### config.mk
export PLATFORM = ihp-sg13g2
export DESIGN_NAME = uart_tx_flat
export DESIGN_NICKNAME = d
export VERILOG_FILES = /design/src/rtl/uart_tx_if.sv /design/src/rtl/uart_tx.sv /design/src/flat_wrapper.sv
export SDC_FILE = /design/constraint.sdc
export NUM_CORES = 1
export LEC_CHECK = 0
export BUFFER_PORTS_ARGS = -buffer_cell sg13g2_buf_2
export CORE_ASPECT_RATIO = 1.25
export CORE_MARGIN = 20
export CORE_UTILIZATION = 35
export DETAILED_ROUTE_END_ITERATION = 6
export PLACE_DENSITY = 0.49
export SYNTH_ARGS = -nofsm -noshare
export SYNTH_HDL_FRONTEND = slang
export SYNTH_SLANG_ARGS = --single-unit
### constraint.sdc
create_clock -name i_clk -period 1.65 [get_ports i_clk]
set_input_delay 0.33 -clock i_clk [delete_from_list [all_inputs] [get_ports i_clk]]
set_output_delay 0.33 -clock i_clk [all_outputs]
set_load 0.05 [all_outputs]
### src/rtl/uart_tx_if.sv
// Transmit-side handshake bundle for uart_tx: parallel byte in, serial line and
// frame-done pulse out.
interface uart_tx_if #(
  parameter int unsigned DATA_BITS = 8
) ();

  logic [DATA_BITS-1:0] data;    // byte to send, sampled on the accept edge
  logic                 valid;   // request to send data
  logic                 ready;   // transmitter idle, can accept
  logic                 serial;  // serial line, idle high
  logic                 done;    // one-cycle pulse on the last stop-bit cycle

  // Producer side: offers bytes and watches the line.
  modport master (
    output data,
    output valid,
    input  ready,
    input  serial,
    input  done
  );

  // Transmitter side.
  modport slave (
    input  data,
    input  valid,
    output ready,
    output serial,
    output done
  );

endinterface

### src/rtl/uart_tx.sv
// UART transmitter, 8N1 framing, LSB first, idle-high line.
// Optional even-parity bit between data and stop when UART_TX_PARITY_EN is defined.
// All outputs come straight from registers so the line never glitches.
module uart_tx #(
  parameter int unsigned CLKS_PER_BIT = 4800,
  parameter int unsigned DATA_BITS    = 8
) (
  input  logic     i_clk,
  input  logic     i_rst,
  uart_tx_if.slave bus
);

  localparam int unsigned     CntW    = $clog2(CLKS_PER_BIT);
  localparam int unsigned     IdxW    = (DATA_BITS > 1) ? $clog2(DATA_BITS) : 1;
  localparam logic [CntW-1:0] CntLast = CntW'(CLKS_PER_BIT - 1);
  // Done is registered, so it is raised one cycle ahead of the final stop cycle.
  localparam logic [CntW-1:0] CntDone = CntW'(CLKS_PER_BIT - 2);
  localparam logic [IdxW-1:0] IdxLast = IdxW'(DATA_BITS - 1);

  typedef enum logic [2:0] {
    StIdle,
    StStart,
    StData,
    StParity,
    StStop
  } state_e;

  state_e               r_state;
  logic [CntW-1:0]      r_clk_cnt;
  logic [IdxW-1:0]      r_bit_idx;
  logic [DATA_BITS-1:0] r_shift;
  logic                 r_serial;
  logic                 r_ready;
  logic                 r_done;
`ifdef UART_TX_PARITY_EN
  logic                 r_parity;
`endif

  logic [DATA_BITS-1:0] w_shift_nxt;

  // Next data bit to put on the line once the current one has been held long enough.
  always_comb begin
    w_shift_nxt = r_shift >> 1;
  end

  // Frame sequencer: state, counters, shift register and all registered outputs.
  always_ff @(posedge i_clk or posedge i_rst) begin
    if (i_rst) begin
      r_state   <= StIdle;
      r_clk_cnt <= '0;
      r_bit_idx <= '0;
      r_shift   <= '0;
      r_serial  <= 1'b1;
      r_ready   <= 1'b1;
      r_done    <= 1'b0;
`ifdef UART_TX_PARITY_EN
      r_parity  <= 1'b0;
`endif
    end else begin
      r_done <= 1'b0;
      unique case (r_state)
        StIdle: begin
          r_serial  <= 1'b1;
          r_clk_cnt <= '0;
          r_bit_idx <= '0;
          if (bus.valid) begin
            // Start bit goes on the line the cycle after the accept edge.
            r_shift  <= bus.data;
`ifdef UART_TX_PARITY_EN
            r_parity <= ^bus.data;
`endif
            r_serial <= 1'b0;
            r_ready  <= 1'b0;
            r_state  <= StStart;
          end
        end
        StStart: begin
          if (r_clk_cnt == CntLast) begin
            r_clk_cnt <= '0;
            r_serial  <= r_shift[0];
            r_state   <= StData;
          end else begin
            r_clk_cnt <= r_clk_cnt + 1'b1;
          end
        end
        StData: begin
          if (r_clk_cnt == CntLast) begin
            r_clk_cnt <= '0;
            r_shift   <= w_shift_nxt;
            if (r_bit_idx == IdxLast) begin
              r_bit_idx <= '0;
`ifdef UART_TX_PARITY_EN
              r_serial  <= r_parity;
              r_state   <= StParity;
`else
              r_serial  <= 1'b1;
              r_state   <= StStop;
`endif
            end else begin
              r_bit_idx <= r_bit_idx + 1'b1;
              r_serial  <= w_shift_nxt[0];
            end
          end else begin
            r_clk_cnt <= r_clk_cnt + 1'b1;
          end
        end
        StParity: begin
          if (r_clk_cnt == CntLast) begin
            r_clk_cnt <= '0;
            r_serial  <= 1'b1;
            r_state   <= StStop;
          end else begin
            r_clk_cnt <= r_clk_cnt + 1'b1;
          end
        end
        StStop: begin
          r_serial <= 1'b1;
          if (r_clk_cnt == CntDone) begin
            r_done <= 1'b1;
          end
          if (r_clk_cnt == CntLast) begin
            r_clk_cnt <= '0;
            r_ready   <= 1'b1;
            r_state   <= StIdle;
          end else begin
            r_clk_cnt <= r_clk_cnt + 1'b1;
          end
        end
        default: begin
          r_serial  <= 1'b1;
          r_ready   <= 1'b1;
          r_clk_cnt <= '0;
          r_state   <= StIdle;
        end
      endcase
    end
  end

  assign bus.serial = r_serial;
  assign bus.ready  = r_ready;
  assign bus.done   = r_done;

endmodule

### src/flat_wrapper.sv
// flat-port wrapper written by rule: the top's interface ports become plain ports
module uart_tx_flat 
#(
  parameter int unsigned CLKS_PER_BIT = 4800,
  parameter int unsigned DATA_BITS    = 8
)
  (i_clk, i_rst, bus_data, bus_valid, bus_ready, bus_serial, bus_done);
  uart_tx_if #(.DATA_BITS(DATA_BITS)) bus_i ();
  input  logic i_clk;
  input  logic i_rst;
  input wire logic [$bits(bus_i.data)-1:0] bus_data;
  input wire logic [$bits(bus_i.valid)-1:0] bus_valid;
  output wire logic [$bits(bus_i.ready)-1:0] bus_ready;
  output wire logic [$bits(bus_i.serial)-1:0] bus_serial;
  output wire logic [$bits(bus_i.done)-1:0] bus_done;
  assign bus_i.data = bus_data;
  assign bus_i.valid = bus_valid;
  assign bus_ready = bus_i.ready;
  assign bus_serial = bus_i.serial;
  assign bus_done = bus_i.done;
  uart_tx #(.CLKS_PER_BIT(CLKS_PER_BIT), .DATA_BITS(DATA_BITS)) u_core (.i_clk(i_clk), .i_rst(i_rst), .bus(bus_i));
endmodule
; Yosys cells after proc, flatten, opt, wreduce, memory -nomap -nowiden
; Index checks and enable logic that the tools add are counted.
[totals]
latchBits = 0
n_memories = 0
input_bits = 11
rom_bits = 0
elab_cells = 57
ram_bits = 0
output_inout_bits = 3
regBits = 30
[op_classes]
div_mod_pow = 0
add_sub_neg = 2
eq_ne = 13
shifts = 0
multipliers = 0
n_mux = 25
bitwise_logic = 1
n_reduce_logical = 9
order_cmp = 0
[op_table]
columns = op, n
row1 = $eq 13x13->1 const B, 2
row2 = $mux 13, 2
row3 = $mux 3, 8
row4 = $mux 8, 2
row5 = $pmux 8 s2, 1
row6 = $pmux 3 s5, 1
row7 = $add 13x1->13 const B, 1
row8 = $ne 2x1->1 const B, 5
row9 = $reduce_and 3->1, 3
row10 = $mux 1, 8
row11 = $eq 3x2->1 const B, 2
row12 = $eq 3x3->1 const B, 2
row13 = $pmux 3 s2, 1
row14 = $reduce_and 6->1, 1
row15 = $pmux 1 s4, 1
row16 = $reduce_or 4->1, 1
row17 = $add 3x1->3 const B, 1
row18 = $eq 3x1->1 const B, 1
row19 = $logic_not 3->1, 1
row20 = $pmux 1 s3, 1
row21 = $reduce_or 3->1, 1
row22 = $ne 2x2->1 const B, 1
row23 = $reduce_and 2->1, 1
row24 = $reduce_bool 2->1, 1
row25 = $not 1->1, 1

; Logic depth before layout (Yosys ltp)
; Gate-level depths: netlist of run 1.
[depth]
word_depth = 4
depth_mapped = 6
mapped_depth_nobuf = 4

; Least setup slack after synthesis of run 1
; Ideal clock, no wire load.
[synth_path]
path_kind = register to register
from = register u_core.r_clk_cnt[3]
to = register u_core.r_bit_idx[1]
n_path_buf = 2
stages_incl_launch_ff = 7
setup_slack_ns = 0.631
required_time_ns = 1.512
arrival_time_ns = 0.880
synth_period_minus_slack_ns = 1.019
setup_ns = 0.138
path_cell_list = dfrbpq_1 -> and4_1 -> buf_8 -> and2_2 -> buf_8 -> nand4_1 -> a221oi_1
[synth_between]
elab_chain_cells = 3
[synth_rtl]
columns = item, line_no
row1 = from (decl), uart_tx.sv:29  ; logic [CntW-1:0] r_clk_cnt;
row2 = from (signal assigned), uart_tx.sv:83  ; r_clk_cnt <= r_clk_cnt + 1'b1;
row3 = from (signal assigned), uart_tx.sv:104  ; r_clk_cnt <= r_clk_cnt + 1'b1;
row4 = from (signal assigned), uart_tx.sv:113  ; r_clk_cnt <= r_clk_cnt + 1'b1;
row5 = $eq 13x13->1, uart_tx.sv:87  ; if (r_clk_cnt == CntLast) begin
row6 = $ne 2x1->1 (no line), n/a
row7 = $reduce_and 2->1 (no line), n/a
row8 = to (signal assigned), uart_tx.sv:100  ; r_bit_idx <= r_bit_idx + 1'b1;
row9 = to (decl), uart_tx.sv:30  ; logic [IdxW-1:0] r_bit_idx;
; No other way between the ends.
; A chain may end at the register's enable or synchronous reset.

; Worst setup path in the final report of run 1
[layout_path]
from = register u_core.r_clk_cnt[9]
to = register u_core.r_bit_idx[1]
; The elaborated chain is that of the path after synthesis.

==> impl_metrics.ini, run 1 <==
[clock_tree]
clk_latency_ns = 0.23
holdBufCountCts = 0
cts_setup_buffers = 0
htreeDepth = 3
clk_pin_slew_worst_paths_ns = 0.04
cts_resized = 0
cts_sinks = 30
cts_buffers = 9
cts_tree = done
clk_path_buf_depth = 2
cts_root_buf = buf_4

[timing]
slew_headroom_pct = 86.8
hold_slack_ns = 0.325
fin_crit_sh_pct = 72.5
worst_slew_pin_slew_ns = 0.331
setup_tns_ns = 0
rsz0062_at_grt = no
fin_crit_ns = 1.20
final_max_slew_viol_count = 0
drv_fanout = 0
clock.fmax_mhz = 835
fin_skew_ns = 0.00775
setup_viol_count_final = 0
hold_viol_final = 0

[setup_path]
criticalPathCategory = flip-flop to flip-flop
critPathArrivalTime_ns = 1.29
r2r_slack_ns = 0.45
endpoint_kind = flip-flop
crit_start = u_core.r_clk_cnt[9]
worstPathMaxFanout = 8
endpoint = u_core.r_bit_idx[1]
worstPathRequired_ns = 1.74
r2r-end = u_core.r_bit_idx[1]
cp-start-kind = flip-flop
r2r.worst_path.cells = 5
timing.rr.start = u_core.r_clk_cnt[9]

[cells_and_area]
fin_nets = 235
antenna_cells = 0
finalNonFillerCells = 224
drive_gt1_share_pct = 13.4
area_growth_pct = 6.29
final_cell_area_um2 = 3400

[pwr]
ir_drop_mv = 2.23
power.density_nw_per_um2 = 399
power_leakage_nw = 340

[status]
run_status = completed

[detailed_routing]
ant_nets = 0
wl_mm = 5.97
drt-initial-drc-count = 123
num_vias = 1511
drc_errors = 0
dr.pass1.iters = 4
wire_per_inst_um = 26.6
via_per_inst = 6.75

[synthesis]
synth_cell_types = 30
yosysWarnings = 1
syn_area_um2 = 3200
yosys.area.top_type = dfrbpq_1
syn_nets = 211
ys.flop_type = dfrbpq_1
yosys-top-cells-area = dfrbpq_1 46%, o21ai_1 4.8%, nand3_1 4.5%, nand4_1 4.4%, xnor2_1 4.1%
synth_seq_cells = 30
synthesis.instances = 200
postSynthAreaPerCell_um2 = 16.0
synth.top_cell.area_share_pct = 45.9
yosysSeqAreaShare_pct = 45.9

[placed_design]
dpl.cell_count = 213
postPlaceCellArea_um2 = 3260
place_congestion = 0.453
port_buffers = 13
hpwlAfterDp_mm = 4.38

[hold_path]
hold-path-cell-count = 2
hold_class = flip-flop to flip-flop

[global_routing]
track_usage_pct = 4.79
grt_pass1_wl_mm = 9.59
grt_pass1_vias = 1494
antenna_found_initial = 0
grt_overflow = 0
grt_start_max_net_pins = 9

[floorplanning]
die_y_um = 147
ioPinCount = 14
tap-cell-count = 0
chipWidth_um = 126
start_util_pct = 36.9
num_rows = 27
core_um2 = 8670
die_area_um2 = 18400

[run]
cap_violations = 0
critical path, stage by stage (launching register included):
cell and delay, ns:
dfrbpq_1 0.22, nand2b_1 0.11, or4_1 0.31, buf_2 0.16, nor2_2 0.15, a221oi_1 0.12
layout make-up:
cell class	count	area, µm²
Fill cell	563	5270
Inverter	10	54.4
Clock buffer	9	131
Sequential cell	30	1470
Multi-Input combinational cell	146	1510
Timing Repair Buffer	27	230
Clock inverter	2	10.9
cells in the final DEF, fill, tap and decap left out:
master    count
mux2_1        6
and4_1        1
a221oi_1      2
nor2_1       14
a21oi_1       5
a21o_1        1
a22oi_1       9
nor2_2        3
nor4_1        2
and2_2        1
nand3_1      16
nor2b_1       1
nor3_1       10
o21ai_1      17
buf_1        11
buf_4        10
nor4_2        1
and2_1       12
nand2_1       9
xnor2_1       9
and3_1        1
or4_1         2
inv_1        12
or2_1         2
xor2_1        4
nand2b_1      5
buf_2        15
dfrbpq_1     30
nand4_1      13
how the worst min path moves through the flow:
| stage | end | from | slack, ns |
|---|---|---|---|
| after global placement | u_core.r_bit_idx[1] | u_core.r_bit_idx[1] | 0.30 |
| after global routing | u_core.r_clk_cnt[0] | u_core.r_clk_cnt[0] | 0.36 |
| after CTS | u_core.bus.ready | u_core.bus.ready | 0.33 |
| final | u_core.bus.ready | u_core.bus.ready | 0.33 |
| after floorplan | u_core.r_clk_cnt[0] | u_core.r_clk_cnt[0] | 0.28 |
| after detailed placement | u_core.r_bit_idx[1] | u_core.r_bit_idx[1] | 0.31 |
cell usage after synthesis (all sizes together), types with 3 or more instances:
cell type	count
mux2	6
nor4	3
dfrbpq	30
buf	14
a21oi	5
nand2b	5
inv	10
nand4	13
nand3	16
nand2	9
and2	13
xnor2	9
nor2	17
a22oi	9
nor3	10
o21ai	17
xor2	4
per-stage QoR:
stage	utilization, %	worst slack, ns	total power (W)
finish	39.2	0.453	0.00136
global route	39.2	0.345	0.00140
CTS	39.2	0.423	0.00137
detailed placement	37.6	0.426	0.000981
global placement	37.6	0.471	0.000981
floorplan	-	0.594	0.000964
report_power, final:
part               switching [W]  internal, W
Clock                   0.000181     0.000203
Sequential     0.000000000000544     0.000934
Combinational          0.0000207    0.0000170
sequential cells by signal, summed over array words and instances (netlist names):
name	flops
u_core.r_bit_idx	3
u_core.r_state	3
u_core.r_shift	8
u_core.bus.serial	1
u_core.bus.done	1
u_core.r_clk_cnt	13
u_core.bus.ready	1
cells by family after synthesis:
| family | after synthesis | synth area share (%) |
|---|---|---|
| mux | 6 | 3.40 |
| simple gates | 93 | 27.2 |
| buf+inv | 24 | 7.03 |
| xor+xnor | 13 | 5.90 |
| compound gates | 34 | 10.6 |
| flops | 30 | 45.9 |
layer usage:
metal / GRT usage [%] / vias to the layer above / wire [µm] / part of all wire [%]
Metal5: 0 / - / 0 / 0
Metal4: 0 / 0 / 221 / 3.7
Metal3: 6.72 / 42 / 2330 / 39
Metal2: 13.3 / 691 / 3410 / 57
Metal1: - / 778 / - / -
Note: power is estimated with default switching activity, not from simulation.
==> run 2: changes to the inputs <==
- PLACE_DENSITY: 0.49 -> 0.51
- clock period: 1.65 -> 1.1 ns (I/O delays scaled with it)
==> impl_metrics.ini, run 2 (synthesis gave the netlist of run 1 again) <==
[timing]
fin_crit_ns = 1.07
setup_viol_count_final = 0
worst_slew_pin_slew_ns = 0.224
final_max_slew_viol_count = 0
drv_fanout = 0
hold_viol_final = 0
clock.fmax_mhz = 939
hold_slack_ns = 0.316
slew_headroom_pct = 91.0
fin_ws_ns = 0.0347
fin_crit_sh_pct = 96.8
fin_skew_ns = 0.00400

[cells_and_area]
top_regs = u_core.r_clk_cnt (13), u_core.r_shift (8)
drive_gt1_share_pct = 18.6
finalNonFillerCells = 253
layout_common_cells = 28 x buf_1, 28 x dfrbpq_1, 25 x buf_2
area_growth_pct = 15.3
largest_reg_flops = 13
antenna_cells = 0
largest-register = u_core.r_clk_cnt
fin_nets = 264

[floorplanning]
die_y_um = 147
start_util_pct = 36.9
chipWidth_um = 126
core_um2 = 8670
num_rows = 27
tap-cell-count = 0
ioPinCount = 14
die_area_um2 = 18400

[detailed_routing]
metal4WireLength_um = 328
wl_metal2_mm = 3.48
ant_nets = 0
drc_errors = 0
num_vias = 1618
via_per_inst = 6.40
wl_mm = 6.22
drt-initial-drc-count = 71
dr.pass1.iters = 4
wire_per_inst_um = 24.6
wl_metal3_mm = 2.41

[setup_path]
cp-start-kind = flip-flop
cp_cell_sequence = nand2b_1 -> or4_1 -> buf_2 -> nor3_1 -> o21ai_1
endpoint_kind = flip-flop
worstPathMaxFanout = 6
criticalPathCategory = flip-flop to flip-flop
worst_path_max_delay_cell = or4_1
critPathArrivalTime_ns = 1.16
slowest_delay_ns = 0.32
worstPathRequired_ns = 1.19

[placed_design]
port_buffers = 13
dp_worst_setup_slack_ns = 0.0341
place_congestion = 0.462
hpwlAfterDp_mm = 4.86
dpl.cell_count = 236

[global_routing]
grt_start_max_net_pins = 9
antenna_found_initial = 0
grt_pass1_vias = 1629
grt_overflow = 0
track_usage_pct = 4.83
grt_pass1_wl_mm = 9.86

[clock_tree]
clk_pin_slew_worst_paths_ns = 0.04
cts_tree = done
cts_root_buf = buf_4
cts_buffers = 9
clk_latency_ns = 0.22
clk_path_buf_depth = 2
cts_sinks = 30
htreeDepth = 3

[status]
run_status = completed

[run]
cap_violations = 0

[pwr]
finalPower_w = 0.00203
ir_drop_mv = 5.65
power.density_nw_per_um2 = 550
power_leakage_nw = 328

[hold_path]
hold_class = flip-flop to flip-flop
## run 2: final timing paths
path / start / to / slack (ns) / depth (start not counted)
setup / recovery: u_core.r_clk_cnt[6] / u_core.r_state[1] / 0.03 / 5
hold / removal: u_core.bus.ready / u_core.bus.ready / 0.32 / 2
setup reg to reg: u_core.r_clk_cnt[6] / u_core.r_state[1] / 0.03 / 5
hold reg to reg: u_core.bus.ready / u_core.bus.ready / 0.32 / 2
max in group asynchronous: i_rst / u_core.r_clk_cnt[1] / 0.56 / 4
min in group asynchronous: i_rst / u_core.r_shift[6] / 0.34 / 3
## run 2: repair_timing
item                                    CTS  global route
hold endpoints to repair                  0             0
hold buffers                              0             0
setup buffers                             0             6
resized for setup                         0            10
endpoints found under the setup margin    0            18
## run 2: final cells by class
cell class	count	area, µm²
Timing Repair Buffer	56	501
Inverter	10	54.4
Clock inverter	2	10.9
Multi-Input combinational cell	146	1520
Clock buffer	9	131
Sequential cell	30	1470
Fill cell	543	4980
## run 2: critical path, delay by kind of cell (launching register included)
kind                   cells  cell delay (ns)
and+or+nand+nor            3             0.54
AOI/OAI and AO/OA          1             0.09
buffers and inverters      1             0.13
DFF                        1             0.19
## run 2: through the flow
step	cell area [µm²]	utilization, %	setup TNS [ns]
4_1_cts	3610	41.6	0
3_3_place_gp	3470	40.0	0
2_1_floorplan	3200	-	0
6_report	3690	42.6	0
5_1_grt	3690	42.6	-0.0260
3_5_place_dp	3470	40.0	0
## run 2: report_power, final
| part | switching, W | internal [W] |
|---|---|---|
| sequential | 0.000000000000848 | 0.00140 |
| combinational | 0.0000327 | 0.0000309 |
| clock | 0.000259 | 0.000304 |
## run 2: routing by layer
layer / part of all wire [%] / vias up / track usage [%]
Metal4: 5.3 / 0 / 0.178
Metal1: - / 835 / -
Metal3: 39 / 57 / 6.78
Metal2: 56 / 726 / 13.2
Metal5: 0 / - / 0
==> run 3: changes to the inputs <==
- SETUP_SLACK_MARGIN: not set -> 0.1
==> impl_metrics.ini, run 3 (synthesis gave the netlist of run 1 again) <==
[floorplanning]
die_area_um2 = 18400
num_rows = 27
chipWidth_um = 126
die_y_um = 147
start_util_pct = 36.9
core_um2 = 8670
ioPinCount = 14
tap-cell-count = 0

[timing]
setup_viol_count_final = 0
clock.fmax_mhz = 955
final_max_slew_viol_count = 0
slew_headroom_pct = 90.5
worst_slew_pin_slew_ns = 0.237
fin_crit_sh_pct = 95.2
drv_fanout = 0
rsz0062_at_grt = yes
setup_tns_ns = 0
fin_skew_ns = 0.00473
fin_crit_ns = 1.05
hold_viol_final = 0

[setup_path]
cp_top_family = simple AND/OR/NAND/NOR gates
worst_path_max_delay_cell = dfrbpq_2
slowest_delay_ns = 0.21
cp_cell_sequence = buf_1 -> nand4_1 -> buf_4 -> buf_1 -> nor3_1 -> xnor2_1 -> nor2_1
cp-start-kind = flip-flop
critical_path_buf_inv_count = 3
critPathArrivalTime_ns = 1.16
worstPathMaxFanout = 5
criticalPathCategory = flip-flop to flip-flop
critPathMostFrequentCell = buf_1
worstPathRequired_ns = 1.21
endpoint_kind = flip-flop

[pwr]
p_clk_share_pct = 30.5
combPwrFrac_pct = 3.0
p_seq_share_pct = 66.5
p_int_w = 0.00179
swShare_pct = 15.2
switchingPower_w = 0.000322
power.density_nw_per_um2 = 547
power_leakage_nw = 316
finalPower_w = 0.00211
ir_drop_mv = 3.88

[global_routing]
grt_overflow = 0
grt_pass1_vias = 1648
grt_pass1_wl_mm = 10.0
track_usage_pct = 4.96
antenna_found_initial = 0
grt_start_max_net_pins = 9

[detailed_routing]
wl_metal3_mm = 2.64
metal4WireLength_um = 101
drc_errors = 0
ant_nets = 0
drt-initial-drc-count = 59
dr.pass1.iters = 4
wire_per_inst_um = 24.3
via_per_inst = 6.29
wl_metal2_mm = 3.65
wl_mm = 6.38
num_vias = 1654

[cells_and_area]
antenna_cells = 0
largest-register = u_core.r_clk_cnt
utilization_pct = 44.5
area_growth_pct = 20.6
drive_gt1_share_pct = 23.6
final_common_cell = buf_1
largest_reg_flops = 13
fin_nets = 269
top_regs = u_core.r_clk_cnt (13), u_core.r_shift (8)
layout_common_cells = 36 x buf_1, 22 x dfrbpq_1, 21 x buf_2

[hold_path]
hold_class = flip-flop to flip-flop

[placed_design]
hpwlAfterDp_mm = 4.61
port_buffers = 13
place_congestion = 0.473

[clock_tree]
clk_latency_ns = 0.23
clk_pin_slew_worst_paths_ns = 0.04
cts_buffers = 9
clk_path_buf_depth = 2
cts_tree = done
cts_root_buf = buf_4
htreeDepth = 3
cts_sinks = 30

[status]
run_status = completed

[run]
cap_violations = 0
run 3: cell types whose count changed in the layout (fill, tap and decap cells not counted), sizes merged:
| cell | change |
|---|---|
| buf | +10 |
run 3: power groups by stage:
stage	combinational (W)	sequential (W)	clock (W)
CTS	0.0000634	0.00140	0.000665
finish	0.0000633	0.00140	0.000644
global placement	0.0000611	0.00142	0
floorplan	0.0000308	0.00142	0
detailed placement	0.0000632	0.00142	0
global route	0.0000687	0.00140	0.000721
run 3: final cells by class:
| cell class | instances | area, µm² |
|---|---|---|
| Fill cell | 544 | 4810 |
| Multi-Input combinational cell | 146 | 1550 |
| Sequential cell | 30 | 1480 |
| Timing Repair Buffer | 61 | 591 |
| Clock buffer | 14 | 167 |
| Inverter | 10 | 54.4 |
| Clock inverter | 2 | 10.9 |
run 3: path summary, 6_finish.rpt:
kind | start | to | slack, ns | cells after the start
max reg2reg | u_core.r_clk_cnt[2] | u_core.r_clk_cnt[11] | 0.05 | 7
min reg2reg | u_core.r_clk_cnt[0] | u_core.r_clk_cnt[0] | 0.30 | 1
max | u_core.r_clk_cnt[2] | u_core.r_clk_cnt[11] | 0.05 | 7
min | u_core.r_clk_cnt[0] | u_core.r_clk_cnt[0] | 0.30 | 1
max in group asynchronous | i_rst | u_core.r_shift[1] | 0.47 | 3
min in group asynchronous | i_rst | u_core.r_bit_idx[1] | 0.32 | 2
run 3: timing repair:
item                                   4_1_cts  5_1_grt
setup buffers                               10        9
endpoints found under the hold margin        0        0
pin swaps                                    9       18
setup endpoints to repair                   28       24
gates resized for setup                     19       11
cloned                                       0        0
hold buffers                                 0        0
run 3: per-layer routing:
layer / part of all wire [%] / vias up / global-route usage [%]
Metal3: 41 / 26 / 7.72
Metal2: 57 / 771 / 12.7
Metal4: 1.6 / 0 / 0
Metal5: 0 / - / 0
Metal1: - / 857 / -
run 3: stage by stage:
stage / hold WS, ns / setup WS, ns / instances / area [µm²]
2_1_floorplan: 0.279 / 0.100 / 200 / 3200
3_3_place_gp: 0.307 / 0.0593 / 228 / 3400
3_5_place_dp: 0.309 / -0.0000904 / 228 / 3400
4_1_cts: 0.292 / 0.0616 / 254 / 3740
5_1_grt: 0.293 / 0.00346 / 263 / 3860
6_report: 0.296 / 0.0524 / 263 / 3860
